Note: the PDK is modified. The flow below ran on IHP SG13G2 with a modified .lib file, in which the cells' delays, pin capacitances and power were randomly rescaled. The results are therefore not those of the original IHP SG13G2. The other PDK files (.lef, .gds, wire RC) are unchanged.

### src/rtl/bk16_adder.sv
// 16-bit unsigned adder on a hard-wired Brent-Kung prefix tree; sum and carry-out registered.
// Optional operand registers (adds one cycle of latency) when BK16_IN_REG_EN is defined.
module bk16_adder (
  input  logic        Clk,
  input  logic        Rst_n,
  input  logic [15:0] A,
  input  logic [15:0] B,
  output logic [15:0] Sum,
  output logic        Cout
);

  // Group (generate, propagate) pair flowing through the prefix tree.
  typedef struct packed {
    logic g;
    logic p;
  } gp_t;

  // Black cell: full prefix operator, keeps both G and P for later levels.
  function automatic gp_t black(input gp_t hi, input gp_t lo);
    gp_t res;
    res.g = hi.g | (hi.p & lo.g);
    res.p = hi.p & lo.p;
    return res;
  endfunction

  // Gray cell: right operand spans down to bit 0, so only the group generate is needed.
  function automatic logic gray(input gp_t hi, input logic lo_g);
    return hi.g | (hi.p & lo_g);
  endfunction

  logic [15:0] w_a;
  logic [15:0] w_b;

`ifdef BK16_IN_REG_EN
  logic [15:0] r_a;
  logic [15:0] r_b;

  // NOTE: sequential state uses non-blocking assignments so every register samples pre-edge values.
  always_ff @(posedge Clk or negedge Rst_n) begin
    if (!Rst_n) begin
      r_a <= '0;
      r_b <= '0;
    end else begin
      r_a <= A;
      r_b <= B;
    end
  end

  assign w_a = r_a;
  assign w_b = r_b;
`else
  assign w_a = A;
  assign w_b = B;
`endif

  // Bit-level generate/propagate.
  logic [15:0] w_g;
  logic [15:0] w_p;
  gp_t  [15:1] w_bit;

  assign w_g = w_a & w_b;
  assign w_p = w_a ^ w_b;

  for (genvar i = 1; i < 16; i++) begin : g_leaf
    assign w_bit[i] = '{g: w_g[i], p: w_p[i]};
  end

  // Carry into bit i+1, i.e. group generate G[i:0].
  logic w_c0,  w_c1,  w_c2,  w_c3,  w_c4,  w_c5,  w_c6,  w_c7;
  logic w_c8,  w_c9,  w_c10, w_c11, w_c12, w_c13, w_c14, w_c15;

  // Up-sweep level 1 (span 2).
  gp_t w_3_2, w_5_4, w_7_6, w_9_8, w_11_10, w_13_12, w_15_14;

  assign w_c0    = w_g[0];
  assign w_c1    = gray(w_bit[1], w_c0);
  assign w_3_2   = black(w_bit[3],  w_bit[2]);
  assign w_5_4   = black(w_bit[5],  w_bit[4]);
  assign w_7_6   = black(w_bit[7],  w_bit[6]);
  assign w_9_8   = black(w_bit[9],  w_bit[8]);
  assign w_11_10 = black(w_bit[11], w_bit[10]);
  assign w_13_12 = black(w_bit[13], w_bit[12]);
  assign w_15_14 = black(w_bit[15], w_bit[14]);

  // Up-sweep level 2 (span 4).
  gp_t w_7_4, w_11_8, w_15_12;

  assign w_c3    = gray(w_3_2, w_c1);
  assign w_7_4   = black(w_7_6,   w_5_4);
  assign w_11_8  = black(w_11_10, w_9_8);
  assign w_15_12 = black(w_15_14, w_13_12);

  // Up-sweep levels 3 and 4 (spans 8 and 16).
  gp_t w_15_8;

  assign w_c7   = gray(w_7_4, w_c3);
  assign w_15_8 = black(w_15_12, w_11_8);
  assign w_c15  = gray(w_15_8, w_c7);

  // Down-sweep: fill the odd carries the up-sweep left open.
  assign w_c11 = gray(w_11_8,  w_c7);
  assign w_c5  = gray(w_5_4,   w_c3);
  assign w_c9  = gray(w_9_8,   w_c7);
  assign w_c13 = gray(w_13_12, w_c11);

  // Down-sweep final level: each even bit folds onto the carry below it.
  assign w_c2  = gray(w_bit[2],  w_c1);
  assign w_c4  = gray(w_bit[4],  w_c3);
  assign w_c6  = gray(w_bit[6],  w_c5);
  assign w_c8  = gray(w_bit[8],  w_c7);
  assign w_c10 = gray(w_bit[10], w_c9);
  assign w_c12 = gray(w_bit[12], w_c11);
  assign w_c14 = gray(w_bit[14], w_c13);

  logic [14:0] w_carry;
  logic [15:0] w_sum;

  assign w_carry = {w_c14, w_c13, w_c12, w_c11, w_c10, w_c9, w_c8,
                    w_c7,  w_c6,  w_c5,  w_c4,  w_c3,  w_c2, w_c1, w_c0};
  assign w_sum   = w_p ^ {w_carry, 1'b0};

  logic [15:0] r_sum;
  logic        r_cout;

  always_ff @(posedge Clk or negedge Rst_n) begin
    if (!Rst_n) begin
      r_sum  <= '0;
      r_cout <= 1'b0;
    end else begin
      r_sum  <= w_sum;
      r_cout <= w_c15;
    end
  end

  assign Sum  = r_sum;
  assign Cout = r_cout;

endmodule

### config.mk
export PLATFORM = ihp-sg13g2
export DESIGN_NAME = bk16_adder
export DESIGN_NICKNAME = d
export VERILOG_FILES = /design/src/rtl/bk16_adder.sv
export SDC_FILE = /design/constraint.sdc
export NUM_CORES = 1
export LEC_CHECK = 0
export BUFFER_PORTS_ARGS = -buffer_cell sg13g2_buf_2
export CAP_MARGIN = 20
export CORE_ASPECT_RATIO = 0.9
export CORE_MARGIN = 35
export CORE_UTILIZATION = 51
export CTS_BUF_LIST = sg13g2_buf_16
export DETAILED_ROUTE_END_ITERATION = 6
export LIB_FILES = /design/modified/sg13g2_stdcell_typ_1p20V_25C.lib
export MAX_ROUTING_LAYER = Metal4
export PLACE_DENSITY = 0.87
export SLEW_MARGIN = 10
export SYNTH_ARGS = -nofsm -noshare
export SYNTH_HDL_FRONTEND = slang
export SYNTH_SLANG_ARGS = --single-unit
### constraint.sdc
create_clock -name Clk -period 1.96 [get_ports Clk]
set_input_delay 0.294 -clock Clk [delete_from_list [all_inputs] [get_ports Clk]]
set_output_delay 0.294 -clock Clk [all_outputs]
set_load 0.01 [all_outputs]
### ihp-sg13g2_excerpts/config.mk
# From ihp-sg13g2/config.mk (excerpt)
# A value set with ?= is a default, which the design's own settings replace.
export DONT_USE_CELLS += \
sg13g2_lgcp_1 \
sg13g2_sighold \
sg13g2_slgcp_1 \
sg13g2_dfrbp_2
export IO_PLACER_V ?= Metal2
export IO_PLACER_H ?= Metal3
export CORE_MARGIN ?= 17.5
export PLACE_DENSITY ?= 0.65
export MIN_ROUTING_LAYER    ?= Metal2
export MAX_ROUTING_LAYER    ?= Metal5
### ihp-sg13g2_excerpts/tech.lef
# From ihp-sg13g2/lef/sg13g2_tech.lef (excerpt)
LAYER Metal2
  TYPE ROUTING ;
  DIRECTION VERTICAL ;
  PITCH 0.48 ;
  WIDTH 0.20 ;
END Metal2
LAYER Metal3
  TYPE ROUTING ;
  DIRECTION HORIZONTAL ;
  PITCH 0.42 ;
  WIDTH 0.20 ;
END Metal3
LAYER Metal4
  TYPE ROUTING ;
  DIRECTION VERTICAL ;
  PITCH 0.48 ;
  WIDTH 0.20 ;
END Metal4
LAYER Metal5
  TYPE ROUTING ;
  DIRECTION HORIZONTAL ;
  PITCH 0.42 ;
  WIDTH 0.20 ;
END Metal5
# From ihp-sg13g2/lef/sg13g2_stdcell.lef (excerpt)
SITE CoreSite
  CLASS CORE ;
  SIZE 0.48 BY 3.78 ;
END CoreSite
### ihp-sg13g2_excerpts/setRC.tcl
# From ihp-sg13g2/setRC.tcl (excerpt)
# kohm/um and pF/um, for estimates until the routed wires are extracted.
set_layer_rc -layer Metal2 -resistance 2.53519E-03 -capacitance 1.69121E-04
set_layer_rc -layer Metal3 -resistance 1.54329E-03 -capacitance 1.82832E-04
set_layer_rc -layer Metal4 -resistance 6.31424E-04 -capacitance 1.66454E-04
set_layer_rc -layer Metal5 -resistance 6.84051E-04 -capacitance 8.57431E-05
set_wire_rc -signal -resistance 2.07259E-03 -capacitance 1.73072E-04
set_wire_rc -clock -resistance 2.48603E-03 -capacitance 1.44812E-04
### ihp-sg13g2_excerpts/modified/cells.lib
/* Modified .lib (not the original IHP SG13G2 values) */
/* An excerpt, not the whole library; the values are the modified ones that the flow read. It holds,
   for a selection of cell families, the type with the most total area after synthesis of the first
   run. It also covers part of the worst setup path after synthesis of the first run. Delay tables
   are given for some arcs of that path, cut to the rows and columns near its slews and loads. Of an
   arc's conditions, only those that set its delay on the path are kept. Further tables are
   examples, with their first few index points only. Everything else is left out. */
/* /design/modified/sg13g2_stdcell_typ_1p20V_25C.lib (modified) */
library (sg13g2_stdcell_typ_1p20V_25C) {
  delay_model : table_lookup;
  capacitive_load_unit (1,pf);
  leakage_power_unit : "1pW";
  time_unit : "1ns";
  voltage_unit : "1V";
  nom_voltage : 1.2;
  power_lut_template (POWER_7x7ds1) {
    variable_1 : input_transition_time;
    variable_2 : total_output_net_capacitance;
  }
  lu_table_template (TIMING_DELAY_7x7ds1) {
    variable_1 : input_net_transition;
    variable_2 : total_output_net_capacitance;
  }
  power_lut_template (passive_POWER_7x1ds1) {
    variable_1 : input_transition_time;
  }
  cell (sg13g2_a21oi_1) {
    area : 9.072;
    pin (Y) {
      direction : "output";
      function : "!((A1*A2)+B1)";
      timing () {
        related_pin : "B1";
        timing_sense : negative_unate;
        timing_type : combinational;
        when : "(A1 * !A2)";
        cell_fall (TIMING_DELAY_7x7ds1) {
          index_1 ("0.0966, 0.174, 0.3294");
          index_2 ("0.001, 0.0234");
          values ( \
            "0.0409651, 0.112086", \
            "0.0517474, 0.144168", \
            "0.0656241, 0.192283" \
          );
        }
      }
    }
    pin (A1) {
      direction : "input";
      capacitance : 0.00253169;
    }
    pin (A2) {
      direction : "input";
      capacitance : 0.00256157;
    }
    pin (B1) {
      direction : "input";
      capacitance : 0.00241776;
    }
  }
  cell (sg13g2_a221oi_1) {
    area : 14.5152;
    cell_leakage_power : 247.834;
    pin (Y) {
      direction : "output";
      function : "!((A1*A2)+(B1*B2)+C1)";
    }
    pin (A1) {
      direction : "input";
      capacitance : 0.0024919;
    }
    pin (A2) {
      direction : "input";
      capacitance : 0.00252207;
    }
    pin (B1) {
      direction : "input";
      capacitance : 0.00245661;
    }
    pin (B2) {
      direction : "input";
      capacitance : 0.0025373;
    }
    pin (C1) {
      direction : "input";
      capacitance : 0.00239896;
    }
  }
  cell (sg13g2_and3_1) {
    area : 12.7008;
    cell_leakage_power : 156.928;
    pin (X) {
      direction : "output";
      function : "(A*B*C)";
    }
    pin (A) {
      direction : "input";
      capacitance : 0.00228215;
    }
    pin (B) {
      direction : "input";
      capacitance : 0.00226297;
    }
    pin (C) {
      direction : "input";
      capacitance : 0.00227023;
    }
  }
  cell (sg13g2_and4_1) {
    area : 14.5152;
    pin (X) {
      direction : "output";
      function : "(A*B*C*D)";
      timing () {
        related_pin : "B";
        timing_sense : positive_unate;
        timing_type : combinational;
        cell_fall (TIMING_DELAY_7x7ds1) {
          index_1 ("0.0186, 0.0966, 0.174");
          index_2 ("0.001, 0.0234, 0.039");
          values ( \
            "0.043487, 0.0798235, 0.101843", \
            "0.0671145, 0.104094, 0.126235", \
            "0.0828148, 0.120868, 0.14305" \
          );
        }
      }
    }
    pin (A) {
      direction : "input";
      capacitance : 0.00213279;
    }
    pin (B) {
      direction : "input";
      capacitance : 0.00224621;
    }
    pin (C) {
      direction : "input";
      capacitance : 0.00224207;
    }
    pin (D) {
      direction : "input";
      capacitance : 0.00224924;
    }
  }
  cell (sg13g2_buf_4) {
    area : 14.5152;
    cell_leakage_power : 431.813;
    pin (X) {
      direction : "output";
      function : "A";
      timing () {
        related_pin : "A";
        timing_sense : positive_unate;
        timing_type : combinational;
        cell_rise (TIMING_DELAY_7x7ds1) {
          index_1 ("0.0186, 0.0966, 0.174");
          index_2 ("0.001, 0.0936");
          values ( \
            "0.0744058, 0.153796", \
            "0.11819, 0.198822", \
            "0.149172, 0.232401" \
          );
        }
      }
    }
    pin (A) {
      direction : "input";
      capacitance : 0.00299874;
    }
  }
  cell (sg13g2_dfrbpq_1) {
    area : 48.9888;
    cell_leakage_power : 510.516;
    pin (Q) {
      direction : "output";
      function : "IQ";
      timing () {
        related_pin : "CLK";
        timing_sense : non_unate;
        timing_type : rising_edge;
        cell_rise (TIMING_DELAY_7x7ds1) {
          index_1 ("0.0186, 0.0966");
          index_2 ("0.001, 0.0234");
          values ( \
            "0.128176, 0.181676", \
            "0.158984, 0.212956" \
          );
        }
      }
    }
    pin (CLK) {
      direction : "input";
      capacitance : 0.00224344;
      internal_power () {
        rise_power (passive_POWER_7x1ds1) {
          index_1 ("0.0186, 0.0966");
          values ( \
            "0.00651761, 0.00628969" \
          );
        }
      }
    }
    pin (D) {
      direction : "input";
      capacitance : 0.00114989;
    }
    pin (RESET_B) {
      direction : "input";
      capacitance : 0.00412019;
    }
    ff (IQ,IQN) {
      clear : "RESET_B'";
      clocked_on : "CLK";
      next_state : "D";
    }
  }
  cell (sg13g2_inv_1) {
    area : 5.4432;
    cell_leakage_power : 103.325;
    pin (Y) {
      direction : "output";
      function : "!(A)";
      timing () {
        related_pin : "A";
        timing_sense : negative_unate;
        timing_type : combinational;
        cell_rise (TIMING_DELAY_7x7ds1) {
          index_1 ("0.0186, 0.0966");
          index_2 ("0.001, 0.0234");
          values ( \
            "0.0185082, 0.0764072", \
            "0.0358501, 0.114641" \
          );
        }
      }
    }
    pin (A) {
      direction : "input";
      capacitance : 0.00306817;
    }
  }
  cell (sg13g2_nand4_1) {
    area : 10.8864;
    cell_leakage_power : 108.055;
    pin (Y) {
      direction : "output";
      function : "!(A*B*C*D)";
      timing () {
        related_pin : "D";
        timing_sense : negative_unate;
        timing_type : combinational;
        cell_fall (TIMING_DELAY_7x7ds1) {
          index_1 ("0.0966, 0.174, 0.3294");
          index_2 ("0.001, 0.0234");
          values ( \
            "0.0620126, 0.165291", \
            "0.072105, 0.178659", \
            "0.0869193, 0.201789" \
          );
        }
      }
    }
    pin (A) {
      direction : "input";
      capacitance : 0.00310071;
    }
    pin (B) {
      direction : "input";
      capacitance : 0.00325117;
    }
    pin (C) {
      direction : "input";
      capacitance : 0.0032714;
    }
    pin (D) {
      direction : "input";
      capacitance : 0.00323929;
    }
  }
  cell (sg13g2_nor3_1) {
    area : 9.072;
    cell_leakage_power : 167.348;
    pin (Y) {
      direction : "output";
      function : "!(A+B+C)";
      timing () {
        related_pin : "A";
        timing_sense : negative_unate;
        timing_type : combinational;
        cell_rise (TIMING_DELAY_7x7ds1) {
          index_1 ("0.0186, 0.0966");
          index_2 ("0.001, 0.0234");
          values ( \
            "0.0591103, 0.212214", \
            "0.0788018, 0.233298" \
          );
        }
      }
    }
    pin (A) {
      direction : "input";
      capacitance : 0.00267977;
    }
    pin (B) {
      direction : "input";
      capacitance : 0.00268981;
    }
    pin (C) {
      direction : "input";
      capacitance : 0.0025799;
    }
  }
  cell (sg13g2_o21ai_1) {
    area : 9.072;
    cell_leakage_power : 202.624;
    pin (Y) {
      direction : "output";
      function : "!((A1+A2)*B1)";
      timing () {
        related_pin : "A1";
        timing_sense : negative_unate;
        timing_type : combinational;
        cell_rise (TIMING_DELAY_7x7ds1) {
          index_1 ("0.0966, 0.174, 0.3294");
          index_2 ("0.001, 0.0234");
          values ( \
            "0.0781856, 0.209946", \
            "0.0933849, 0.232687", \
            "0.114948, 0.274307" \
          );
        }
      }
      internal_power () {
        related_pin : "B1";
        rise_power (POWER_7x7ds1) {
          index_1 ("0.0186, 0.0966");
          index_2 ("0.001, 0.0234, 0.039");
          values ( \
            "0.00115651, 0.00150723, 0.00150202", \
            "0.00105178, 0.00134604, 0.00137266" \
          );
        }
      }
    }
    pin (A1) {
      direction : "input";
      capacitance : 0.00262981;
    }
    pin (A2) {
      direction : "input";
      capacitance : 0.00260567;
    }
    pin (B1) {
      direction : "input";
      capacitance : 0.00250351;
    }
  }
  cell (sg13g2_or2_1) {
    area : 9.072;
    cell_leakage_power : 130.98;
    pin (X) {
      direction : "output";
      function : "(A+B)";
      timing () {
        related_pin : "A";
        timing_sense : positive_unate;
        timing_type : combinational;
        cell_rise (TIMING_DELAY_7x7ds1) {
          index_1 ("0.0186, 0.0966, 0.174");
          index_2 ("0.001, 0.0234");
          values ( \
            "0.0343837, 0.074628", \
            "0.0570535, 0.0976171", \
            "0.0716732, 0.112767" \
          );
        }
      }
    }
    pin (A) {
      direction : "input";
      capacitance : 0.00204906;
    }
    pin (B) {
      direction : "input";
      capacitance : 0.00190661;
    }
  }
  cell (sg13g2_xnor2_1) {
    area : 14.5152;
    cell_leakage_power : 245.406;
    pin (Y) {
      direction : "output";
      function : "!(A^B)";
      timing () {
        related_pin : "A";
        timing_sense : positive_unate;
        timing_type : combinational;
        when : "B";
        cell_rise (TIMING_DELAY_7x7ds1) {
          index_1 ("0.0186, 0.0966");
          index_2 ("0.001, 0.0234");
          values ( \
            "0.079488, 0.153584", \
            "0.113262, 0.188432" \
          );
        }
      }
      internal_power () {
        related_pin : "B";
        rise_power (POWER_7x7ds1) {
          index_1 ("0.0186, 0.0966, 0.174");
          index_2 ("0.001, 0.0234, 0.039");
          values ( \
            "0.00501144, 0.00499061, 0.00487691", \
            "0.00479901, 0.00489833, 0.00487419", \
            "0.00480252, 0.00490711, 0.00487246" \
          );
        }
      }
    }
    pin (A) {
      direction : "input";
      capacitance : 0.00410391;
    }
    pin (B) {
      direction : "input";
      capacitance : 0.00371447;
    }
  }
}
The following results are with the modified .lib, not the original.
# After elaboration in Yosys (flattened, before gate mapping)
# Cells that the tools add are included.
[op_classes]
addsub = 0
mul = 0
div_mod_pow = 0
n_lt_le_gt_ge = 0
eq_ne = 0
shifts = 0
mux = 0
bitwise_logic = 66
n_reduce_logical = 0
[op_table]
columns = ["operator", "count"]
rows = [
  ["1-bit bitwise AND", 37],
  ["16-bit bitwise XOR", 2],
  ["1-bit OR", 26],
  ["16-bit bitwise AND", 1],
]
[totals]
regBits = 17
latchBits = 0
mem_bits_rw = 0
mem_bits_ro = 0
input_bits = 34
out_inout_bits = 17
n_memories = 0

# Logic depth before layout (Yosys ltp)
# Gate-level depths: netlist of the first run.
[depth]
word_depth = 14
depth_mapped = 11
mapped_depth_nobuf = 11

# Worst setup path after synthesis of the first run
# Ideal clock, no wire load.
[synth_timing]
kind = "input port to flip-flop"
from = "in B[0]"
to = "reg r_sum[15] (netlist: Sum[15])"
setup_ns = 0.103
t_arrival_ns = 1.497
path_slack_ns = 0.360
cell_stages = 11
path_buffers = 0
cell_sequence = "a21oi_2 o21ai_1 a221oi_1 a21oi_1 a221oi_1 nand4_1 and4_1 a221oi_1 a221oi_1 o21ai_1 xnor2_1"
[synth_via]
elab_chain_cells = 14
[synth_rtl]
columns = ["item", "line", "rtl"]
rows = [
  ["start: declaration", "7", "input logic [15:0] B,"],
  ["16-bit bitwise AND", "61", "assign w_g = w_a & w_b;"],
  ["1-bit bitwise AND", "28", "return hi.g | (hi.p & lo_g);"],
  ["1-bit OR", "28", ""],
  ["1-bit bitwise AND", "28", ""],
  ["1-bit OR", "28", ""],
  ["1-bit bitwise AND", "28", ""],
  ["1-bit OR", "28", ""],
  ["1-bit bitwise AND", "28", ""],
  ["1-bit OR", "28", ""],
  ["1-bit bitwise AND", "28", ""],
  ["1-bit OR", "28", ""],
  ["1-bit bitwise AND", "28", ""],
  ["1-bit OR", "28", ""],
  ["16-bit bitwise XOR", "120", "assign w_sum = w_p ^ {w_carry, 1'b0};"],
  ["net w_sum[15]", "116", "logic [15:0] w_sum;"],
  ["end signal: assignment", "130", "r_sum <= w_sum;"],
  ["end: declaration", "122", "logic [15:0] r_sum;"],
]
# The timed path passes the listed nets, and every way through them passes these cells.

# Final worst setup path of the first run
[layout_timing]
from = "in A[0]"
to = "reg r_sum[15] (netlist: Sum[15])"
[layout_via]
elab_chain_cells = 14
[layout_rtl]
columns = ["item", "line", "rtl"]
rows = [
  ["start: declaration", "6", "input logic [15:0] A,"],
  ["16-bit bitwise AND", "61", ""],
  ["1-bit bitwise AND", "28", ""],
  ["1-bit OR", "28", ""],
  ["1-bit bitwise AND", "28", ""],
  ["1-bit OR", "28", ""],
  ["1-bit bitwise AND", "28", ""],
  ["1-bit OR", "28", ""],
  ["1-bit bitwise AND", "28", ""],
  ["1-bit OR", "28", ""],
  ["1-bit bitwise AND", "28", ""],
  ["1-bit OR", "28", ""],
  ["1-bit bitwise AND", "28", ""],
  ["1-bit OR", "28", ""],
  ["16-bit bitwise XOR", "120", ""],
  ["net w_sum[15]", "116", ""],
]
# The timed path passes the listed nets, and every way through them passes these cells.

# Cells and area after synthesis of the first run, for the excerpt's cell types
[synth_cells_by_type]
columns = ["cell", "count", "area_um2"]
rows = [
  ["dfrbpq_1", 17, 832.8],
  ["xnor2_1", 21, 304.8],
  ["o21ai_1", 13, 117.9],
  ["nand4_1", 8, 87.1],
  ["nor3_1", 9, 81.6],
  ["a221oi_1", 5, 72.6],
  ["and3_1", 4, 50.8],
  ["inv_1", 8, 43.5],
  ["a21oi_1", 4, 36.3],
  ["buf_4", 2, 29.0],
  ["or2_1", 3, 27.2],
  ["and4_1", 1, 14.5],
  ["other types (14)", 57, 607.8],
  ["all cells", 152, 2306.1],
]

# Slew, load and delay along the worst setup path after synthesis of the first run
# Ideal clock, no wire load.
[synth_launch]
kind = "input port to flip-flop"
input_arrival_ns = 0.2940
[synth_arcs]
columns = ["cell", "arc", "edge_in_out", "input_slew_ns", "fanout", "output_load_pF", "cell_delay_ns", "out_arrival_ns"]
rows = [
  ["a21oi_2", "A2 -> Y", "fall -> rise", 0.0000, 1, 0.0028, 0.0461, 0.3401],
  ["o21ai_1", "A2 -> Y", "rise -> fall", 0.0334, 6, 0.0169, 0.0922, 0.4322],
  ["a221oi_1", "B1 -> Y", "fall -> rise", 0.0942, 3, 0.0089, 0.1794, 0.6116],
  ["a21oi_1", "B1 -> Y", "rise -> fall", 0.1663, 1, 0.0025, 0.0568, 0.6684],
  ["a221oi_1", "A1 -> Y", "fall -> rise", 0.0500, 5, 0.0163, 0.2375, 0.9059],
  ["nand4_1", "D -> Y", "rise -> fall", 0.2502, 1, 0.0022, 0.0854, 0.9913],
  ["and4_1", "B -> X", "fall -> fall", 0.0445, 2, 0.0050, 0.0579, 1.0492],
  ["a221oi_1", "C1 -> Y", "fall -> rise", 0.0192, 2, 0.0067, 0.0963, 1.1455],
  ["a221oi_1", "A2 -> Y", "rise -> fall", 0.1419, 4, 0.0125, 0.1477, 1.2932],
  ["o21ai_1", "A1 -> Y", "fall -> rise", 0.1190, 1, 0.0041, 0.1013, 1.3945],
  ["xnor2_1", "A -> Y", "rise -> rise", 0.0700, 1, 0.0011, 0.1022, 1.4967],
]
[synth_path_end]
t_arrival_ns = 1.4967
required_ns = 1.8565
path_slack_ns = 0.3598

The following results are with the modified .lib, not the original.
==> key figures, run 1 <==
Run status
  • Outcome: completed

Setup path
  • CP Capture Type: flop
  • CP Data Arrival Time: 1.76 ns
  • Largest delay contributor family on the critical path: compound AO/OA/AOI/OAI gates
  • Most Frequent Cell on Critical Path: a221oi_1
  • Crit-path max FO: 6
  • CP Buf/Inv Count: 1
  • CP peak stage delay: 0.26 ns
  • Worst path slowest cell: a221oi_1
  • Crit-path cells: buf_2, a21oi_2, o21ai_1, a221oi_1, a21oi_1, a221oi_1, o21ai_1, and4_1, a221oi_1, a221oi_1, o21ai_1, xnor2_1
  • Critical path class: primary input to flop
  • Worst Path Required: 1.99 ns
  • Worst Setup SP: A[0]
  • Worst setup SP type: primary input
  • WP depth: 12

Clock network
  • TritonCTS clock tree: done
  • Hold-fix buffers, CTS: 0
  • Clock transition at the registers of the reported paths: 0.02 ns
  • Postcts setup bufs: 0
  • H-tree levels: 2
  • Max clock buf depth: 2
  • Post_cts resized: 0
  • Cts bufs inserted: 5
  • Clk root buf: buf_16
  • Sink Count: 17

Detailed routing
  • DRT Pass-1 Iters: 4
  • Vias post-DR: 1329
  • WL/cell: 28.22 µm
  • # DRC: 0
  • ANT nets after route: 0
  • Final WL: 5983 µm
  • Starting DRT DRC Count: 121
  • Vias per cell: 6.269

Final layout
  • Area Growth Syn to Fin: 29.50%
  • Sequential cell area: 832.8 µm²
  • Final net count: 245
  • Commonest non-fill, non-tap cells in the layout: buf_2 (50), xnor2_1 (21), dfrbpq_1 (17)
  • Post-layout util: 0.6998
  • Commonest non-fill, non-tap cell in the layout: buf_2
  • Fraction of layout instances using a drive strength above 1: 0.2830
  • Area of the multi-input gates: 1359 µm²
  • N_diodes: 0
  • Layout fillers: 208

Timing
  • Period minus WS final: 1.729 ns
  • Max-fanout violation count: 0
  • Max-slew headroom: 0.9034
  • Slew @ Worst Pin: 0.2423 ns
  • Unrepaired setup endpoints after global routing: false
  • Max Freq: 0.5785 GHz
  • Crit path setup slack, layout: 0.2314 ns
  • Final period util: 0.8819
  • # setup viols final: 0
  • Fin Setup TNS: 0 ns
  • Final hold vios: 0
  • Count of pins over their slew limit: 0
  • Final hold slack: 0.3381 ns

Die
  • Core Region: 4267 µm²
  • Die X: 140.9 µm
  • Tap Cells: 0
  • Rows: 16
  • DIE HEIGHT: 133.8 µm
  • Starting Density: 0.5404
  • Full die area: 18850 µm²
  • I/O pin count: 51

GRT
  • Metal2 Track Usage GR: 0.1153
  • Antenna violations before repair: 0
  • Global Route Metal3 Usage: 0.06209
  • Gr usage total: 0.05936
  • Metal4 usage: 0
  • Vias in the first global route: 1296
  • Busiest layer in global routing: Metal2
  • First-pass GRT wire length: 8928 µm
  • GR Overflow Total: 0
  • Largest net degree at the start of global routing: 9

Power
  • Static leakage: 151.6 nW
  • Maximum vdd drop: 0.002128 V
  • Power, Total: 0.0008991 W
  • Pwr Density: 301.1 nW/µm²

Placed design
  • PortBufs: 50
  • Pre-CTS WS: 0.1385 ns
  • Routability congestion estimate: 0.6875
  • Dpl hpwl: 5173 µm

Logic synthesis
  • Count of cell types in the netlist: 26
  • Main synth FF type: dfrbpq_1
  • Sequential share of the synthesized area: 0.3611
  • Synthesized area: 2306 µm²
  • Ys Warns: 1
  • Post-synth net total: 186
  • Cells after Synth: 152
  • Syn Area/Cell: 15.17 µm²
  • #FFs+latches synth: 17

Run
  • Max-cap violations: 0

Worst hold path
  • Hold/Removal Path Class: primary input to asynchronous set/reset pin
## cells by family after synthesis
kind of cell | synth area share
and+or+nand+nor | 0.2502
xor gates and xnor gates | 0.1951
AOI/OAI and AO/OA | 0.1440
DFF | 0.3611
buffers and inverters | 0.04957
## metal layers
metal,wire length [µm],up-vias
Metal1,-,667
Metal2,3331,616
Metal3,2487,46
Metal4,164,0
Metal5,0,-
## cell type report
class                           count  share of cell area
Multi-Input combinational cell    123              0.4550
Inverter                            9             0.02066
Timing Repair Buffer               55              0.1640
Clock inverter                      3            0.005468
Sequential cell                    17              0.2789
Clock buffer                        5             0.07594
## where the power goes
group	switching [W]	total, W	internal (W)
logic	0.000134	0.000209	0.0000749
registers	0.00000950	0.000336	0.000326
clock network	0.000104	0.000355	0.000251
## synth_stat cells (all sizes together) (3+ instances only)
library cell / count / area share
xnor2: 21 / 0.13
dfrbpq: 17 / 0.36
o21ai: 13 / 0.051
xor2: 10 / 0.063
inv: 9 / 0.027
nand2: 9 / 0.028
nand3: 9 / 0.035
nor3: 9 / 0.035
nand4: 8 / 0.038
a21oi: 7 / 0.035
nor2: 6 / 0.019
a221oi: 5 / 0.031
and2: 5 / 0.020
a21o: 4 / 0.022
and3: 4 / 0.022
or2: 4 / 0.017
buf: 3 / 0.023
nor4: 3 / 0.014
## state kept, by name, indices dropped and copies added (netlist names)
signal and flops:
Sum 16, Cout 1
## metrics by stage
stage	cells	cell area (µm²)
after floorplan	152	2306
after global placement	204	2743
after detailed placement	204	2743
after CTS	212	2987
after global routing	212	2987
final	212	2987
## worst max path at each step
stage / end / slack (ns)
after CTS: Sum[15]$_DFF_PN0_ / 0.25
after detailed placement: Sum[15]$_DFF_PN0_ / 0.14
after floorplan: Sum[15]$_DFF_PN0_ / 0.36
after global placement: Sum[15]$_DFF_PN0_ / 0.20
final: Sum[15]$_DFF_PN0_ / 0.23
after global routing: Sum[15]$_DFF_PN0_ / 0.05
(Power assumes the default switching activity.)
==> inputs of run 2 (changes only) <==
==> config.mk (replaced) <==
export PLATFORM = ihp-sg13g2
export DESIGN_NAME = bk16_adder
export DESIGN_NICKNAME = d
export VERILOG_FILES = /design/src/rtl/bk16_adder.sv
export SDC_FILE = /design/constraint.sdc
export NUM_CORES = 1
export LEC_CHECK = 0
export ABC_AREA = 1
export BUFFER_PORTS_ARGS = -buffer_cell sg13g2_buf_2
export CAP_MARGIN = 20
export CORE_AREA = 35 35 98 101
export CTS_BUF_LIST = sg13g2_buf_16
export DETAILED_ROUTE_END_ITERATION = 6
export DIE_AREA = 0 0 133 136
export LIB_FILES = /design/modified/sg13g2_stdcell_typ_1p20V_25C.lib
export MAX_ROUTING_LAYER = Metal4
export PLACE_DENSITY = 0.81
export SLEW_MARGIN = 10
export SYNTH_ARGS = -nofsm -noshare
export SYNTH_HDL_FRONTEND = slang
export SYNTH_SLANG_ARGS = --single-unit
The following results are with the modified .lib, not the original.
==> run 2 against run 1 <==
  * Synthesized area fell by 27%
  * First-iteration DRC count fell by 77%
  * Clock-buffer cell count did not move
  * Sequential power fell by 4%
  * Core utilization fell by 7.2 points
  * Total power fell by 8.8%
  * Cell area fell by 20%
  * Wire length fell by 30%
  * Cell count fell by 23%
  * Critical path type unchanged
  * Critical endpoint unchanged
==> key figures, run 2 <==
Timing
  • Max Freq: 0.8775 GHz
  • # setup viols final: 0
  • Max-fanout violation count: 0
  • Final period util: 0.5814
  • Count of pins over their slew limit: 0
  • Period minus WS final: 1.140 ns
  • Max-slew headroom: 0.9296
  • Slew @ Worst Pin: 0.1765 ns
  • Fin Setup TNS: 0 ns
  • Final hold vios: 0
  • Unrepaired setup endpoints after global routing: false

Logic synthesis
  • Top post-synthesis cells by area: dfrbpq_1 (50%), nand2_1 (14%), xor2_1 (14%)
  • Ys Warns: 1
  • Share of the synthesized area in the top cell type: 0.4968
  • Main synth FF type: dfrbpq_1
  • Sequential share of the synthesized area: 0.4968
  • Post-synth net total: 138
  • #FFs+latches synth: 17
  • Most frequent cell after synthesis: nand2_1
  • Commonest cells in the netlist: nand2_1 (32), dfrbpq_1 (17), xor2_1 (16), nand3_1 (9), nand2_2 (8)
  • Cells after Synth: 104
  • Count of cell types in the netlist: 13
  • Yosys top cell by area: dfrbpq_1
  • Synthesized area: 1677 µm²
  • Syn Area/Cell: 16.12 µm²

Final layout
  • Area of the multi-input gates: 827.4 µm²
  • Fraction of layout instances using a drive strength above 1: 0.3841
  • Commonest non-fill, non-tap cells in the layout: buf_2 (50), nand2_1 (32), dfrbpq_1 (17)
  • Layout fillers: 197
  • Area Growth Syn to Fin: 42.42%
  • Final net count: 197
  • Post-layout util: 0.6279
  • Max FFs per register: 16
  • N_diodes: 0
  • Sequential cell area: 832.8 µm²
  • Commonest non-fill, non-tap cell in the layout: buf_2

GRT
  • GR Overflow Total: 0
  • Vias in the first global route: 823
  • First-pass GRT wire length: 5738 µm
  • Largest net degree at the start of global routing: 9
  • Gr usage total: 0.04344
  • Antenna violations before repair: 0

Clock network
  • Post_cts resized: 0
  • Clk root buf: buf_16
  • TritonCTS clock tree: done
  • Max clock buf depth: 2
  • H-tree levels: 2
  • Cts bufs inserted: 5
  • Clock transition at the registers of the reported paths: 0.02 ns
  • Postcts setup bufs: 0
  • Hold-fix buffers, CTS: 0
  • Sink Count: 17

Detailed routing
  • Starting DRT DRC Count: 28
  • Routed length on Metal3: 1985 µm
  • ANT nets after route: 0
  • DRT Pass-1 Iters: 3
  • WL/cell: 25.46 µm
  • Final WL: 4175 µm
  • # DRC: 0
  • Vias post-DR: 805
  • Routed wl Metal4: 51 µm
  • Vias per cell: 4.909
  • WL Metal2: 2138 µm

Die
  • Core Region: 3803 µm²
  • DIE HEIGHT: 136 µm
  • I/O pin count: 51
  • Tap Cells: 0
  • Full die area: 18090 µm²
  • Starting Density: 0.4408
  • Die X: 133 µm
  • Rows: 16

Setup path
  • Worst Setup SP: A[2]
  • Worst Path Required: 2.00 ns
  • CP Capture Type: flop
  • Crit path capture: Sum[15]$_DFF_PN0_
  • Critical path class: primary input to flop
  • Worst setup SP type: primary input
  • Crit-path max FO: 3
  • CP Data Arrival Time: 1.18 ns

Power
  • Static leakage: 161.1 nW
  • Sw Share: 0.2390
  • Sequential share of power: 0.394
  • Logic pwr share: 0.176
  • Pwr Density: 343.5 nW/µm²
  • P_int: 0.0006241 W
  • Clk pwr share: 0.430
  • Maximum vdd drop: 0.004286 V
  • Psw: 0.0001960 W

Placed design
  • Dpl hpwl: 3745 µm
  • PortBufs: 50
  • Routability congestion estimate: 0.6732

Worst hold path
  • Hold/Removal Path Class: primary input to flop
  • HP Start: A[15]

Run status
  • Outcome: completed

Run
  • Max-cap violations: 0
run 2: cell type report:
| type | instances | share of cell area |
|---|---|---|
| repair buffers | 52 | 0.1960 |
| clock buffers | 5 | 0.09498 |
| inverters | 3 | 0.006839 |
| clock inverters | 3 | 0.006839 |
| flip-flops and latches | 17 | 0.3488 |
| multi-input cells | 84 | 0.3465 |
run 2: cell families after synthesis:
group / share of synthesized area
buf+inv: 0.009740
flops: 0.4968
compound gates: 0.02165
simple gates: 0.2900
xor+xnor: 0.1818
run 2: worst min path at each step:
stage | end | slack [ns] | cells past startpoint
floorplan | Sum[0]$_DFF_PN0_ | 0.36 | 1
global placement | Cout$_DFF_PN0_ | 0.43 | 3
detailed placement | Cout$_DFF_PN0_ | 0.44 | 3
CTS | Cout$_DFF_PN0_ | 0.30 | 3
global route | Cout$_DFF_PN0_ | 0.31 | 3
finish | Cout$_DFF_PN0_ | 0.31 | 3
run 2: power by group through the flow:
stage	Combinational (W)	Clock [W]	Sequential, W
6_report	0.000145	0.000352	0.000323
5_1_grt	0.000164	0.000376	0.000325
3_3_place_gp	0.000143	0	0.000325
4_1_cts	0.000150	0.000361	0.000324
3_5_place_dp	0.000149	0	0.000325
2_1_floorplan	0.0000542	0	0.000340
run 2: routing by layer:
metal	GRT usage	part of all wire	up-vias
Metal1	-	-	456
Metal3	0.05277	0.48	10
Metal5	-	0	-
Metal2	0.07480	0.51	339
Metal4	0	0.012	0
run 2: critical path, cell delays in order:
cell and delay (ns):
buf_2 0.06, xor2_1 0.15, nand2_1 0.05, nand2_2 0.03, nand2_2 0.03, nand2_2 0.02, nand2_2 0.02, nand2_2 0.02
nand2_2 0.02, nand2_2 0.02, nand2_2 0.02, nand3_1 0.03, nand3_1 0.06, nand3_1 0.03, nand3_1 0.05, nand3_1 0.03
nand3_1 0.06, nand3_1 0.03, nand3_1 0.06, nand2_1 0.03, nand2_1 0.03, nand2_1 0.02
run 2: stage by stage:
step | hold WS [ns] | setup WS (ns) | cell area [µm²] | power [W] | std cells
2_1_floorplan | 0.3622 | 0.8656 | 1677 | 0.0003946 | 104
3_3_place_gp | 0.4350 | 0.7304 | 2145 | 0.0004680 | 156
3_5_place_dp | 0.4443 | 0.6913 | 2145 | 0.0004738 | 156
4_1_cts | 0.3009 | 0.8200 | 2388 | 0.0008351 | 164
5_1_grt | 0.3100 | 0.7048 | 2388 | 0.0008651 | 164
6_report | 0.3098 | 0.8204 | 2388 | 0.0008203 | 164
==> inputs of run 3 (changes only) <==
==> constraint.sdc (replaced) <==
create_clock -name Clk -period 1.2 [get_ports Clk]
set_input_delay 0.18 -clock Clk [delete_from_list [all_inputs] [get_ports Clk]]
set_output_delay 0.18 -clock Clk [all_outputs]
set_load 0.01 [all_outputs]
The following results are with the modified .lib, not the original.
==> run 3 against run 2 <==
  * Wire length increased by 0.22%
  * Sequential share of layout area is the same
  * Non-clock buffer count unchanged
  * Flip-flop and latch count did not move
  * Cell area unchanged
  * Critical path depth rose by 1
  * Via count down 0.99%
  * Combinational power increased by 61%
  * Clock power rose by 62%
  * Clock-buffer cell count stayed put
  * Cell count unchanged
  * Total power is 63% higher
  * Largest cell class unchanged
==> key figures, run 3 (synthesis results as in run 2) <==
Setup path
  • Worst Path Required: 1.24 ns
  • Largest delay contributor family on the critical path: simple AND/OR/NAND/NOR gates
  • Critical path class: primary input to flop
  • CP Data Arrival Time: 1.11 ns
  • Worst setup SP type: primary input
  • CP Buf/Inv Count: 1
  • Crit-path max FO: 3
  • Crit-path cells: buf_2, nand2_1, o21ai_1, nand2_1, nand2_2, nand2_2, nand2_2, nand2_2, nand2_2, nand2_2, nand2_2, nand2_2, nand3_1, nand3_1, nand3_1, nand3_1, nand3_1, nand3_1, nand3_1, nand3_1, nand2_1, nand2_1, nand2_1
  • Worst Setup SP: B[0]
  • CP Capture Type: flop
  • CP peak stage delay: 0.11 ns
  • Worst path slowest cell: o21ai_1

Final layout
  • Area of the multi-input gates: 827.4 µm²
  • Commonest non-fill, non-tap cell in the layout: buf_2
  • Sequential cell area: 832.8 µm²
  • Fraction of layout instances using a drive strength above 1: 0.3841
  • Area Growth Syn to Fin: 42.42%
  • N_diodes: 0
  • Post-layout util: 0.6279
  • Max FFs per register: 16
  • Commonest non-fill, non-tap cells in the layout: buf_2 (50), nand2_1 (32), dfrbpq_1 (17)
  • Layout fillers: 203
  • Final net count: 197

Worst hold path
  • Hold/Removal Path Class: primary input to flop
  • HP Start: A[15]
  • Hold EP: Cout$_DFF_PN0_
  • Hold depth: 3

Timing
  • Fin Setup TNS: 0 ns
  • Count of pins over their slew limit: 0
  • Period minus WS final: 1.071 ns
  • Final hold slack: 0.1908 ns
  • Unrepaired setup endpoints after global routing: false
  • Final hold vios: 0
  • Final period util: 0.8929
  • Crit path setup slack, layout: 0.1285 ns
  • Max-fanout violation count: 0
  • Max-slew headroom: 0.9338
  • Slew @ Worst Pin: 0.1660 ns
  • # setup viols final: 0
  • Max Freq: 0.9333 GHz

Placed design
  • Routability congestion estimate: 0.6733
  • Pre-CTS WS: 0.04133 ns
  • Dpl hpwl: 3642 µm
  • PortBufs: 50

Clock network
  • Postcts setup bufs: 0
  • Clock transition at the registers of the reported paths: 0.02 ns
  • TritonCTS clock tree: done
  • Hold-fix buffers, CTS: 0
  • Max clock buf depth: 2
  • Sink Count: 17
  • Post_cts resized: 0
  • Clk root buf: buf_16
  • Cts bufs inserted: 5
  • H-tree levels: 2

Detailed routing
  • WL/cell: 25.51 µm
  • # DRC: 0
  • DRT Pass-1 Iters: 6
  • Vias per cell: 4.860
  • Final WL: 4184 µm
  • Starting DRT DRC Count: 38
  • ANT nets after route: 0
  • Vias post-DR: 797

Power
  • Static leakage: 160.5 nW
  • Pwr Density: 558.8 nW/µm²
  • Maximum vdd drop: 0.01862 V
  • Power, Total: 0.001334 W

Die
  • Full die area: 18090 µm²
  • DIE HEIGHT: 136 µm
  • I/O pin count: 51
  • Starting Density: 0.4408
  • Tap Cells: 0
  • Die X: 133 µm
  • Rows: 16
  • Core Region: 3803 µm²

GRT
  • Largest net degree at the start of global routing: 8
  • Antenna violations before repair: 0
  • GR Overflow Total: 0
  • Gr usage total: 0.04306
  • Vias in the first global route: 808
  • First-pass GRT wire length: 5673 µm

Run
  • Max-cap violations: 0

Run status
  • Outcome: completed
==> run 3: cell counts in the layout (fill, tap and decap cells not counted) <==
Identical to the previous run, type by type.
==> run 3: cell type report <==
| cell class | count | area share |
|---|---|---|
| clock buffers | 5 | 0.09498 |
| repair buffers | 52 | 0.1960 |
| clock inverters | 3 | 0.006839 |
| inverters | 3 | 0.006839 |
| flip-flops and latches | 17 | 0.3488 |
| multi-input cells | 84 | 0.3465 |
==> run 3: worst max path at each step <==
stage                             end  cells after the start
global placement    Sum[15]$_DFF_PN0_                     23
finish                 Cout$_DFF_PN0_                     23
global route           Cout$_DFF_PN0_                     23
CTS                    Cout$_DFF_PN0_                     23
floorplan           Sum[15]$_DFF_PN0_                     22
detailed placement  Sum[15]$_DFF_PN0_                     23
==> run 3: power by group <==
part	switching [W]	total (W)	internal [W]
Combinational	0.000142	0.000234	0.0000924
Clock	0.000161	0.000571	0.000409
Sequential	0.0000113	0.000529	0.000517
==> run 3: per-layer routing <==
| layer | vias up | routed length (µm) | track usage |
|---|---|---|---|
| Metal1 | 457 | - | - |
| Metal2 | 332 | 2125 | 0.07150 |
| Metal3 | 8 | 1992 | 0.05433 |
| Metal4 | 0 | 67 | 0 |
| Metal5 | - | 0 | - |
==> run 3: metrics by stage <==
stage                     area (µm²)  std cells
after global routing            2388        164
after detailed placement        2145        156
after floorplan                 1677        104
after global placement          2145        156
final                           2388        164
after CTS                       2388        164
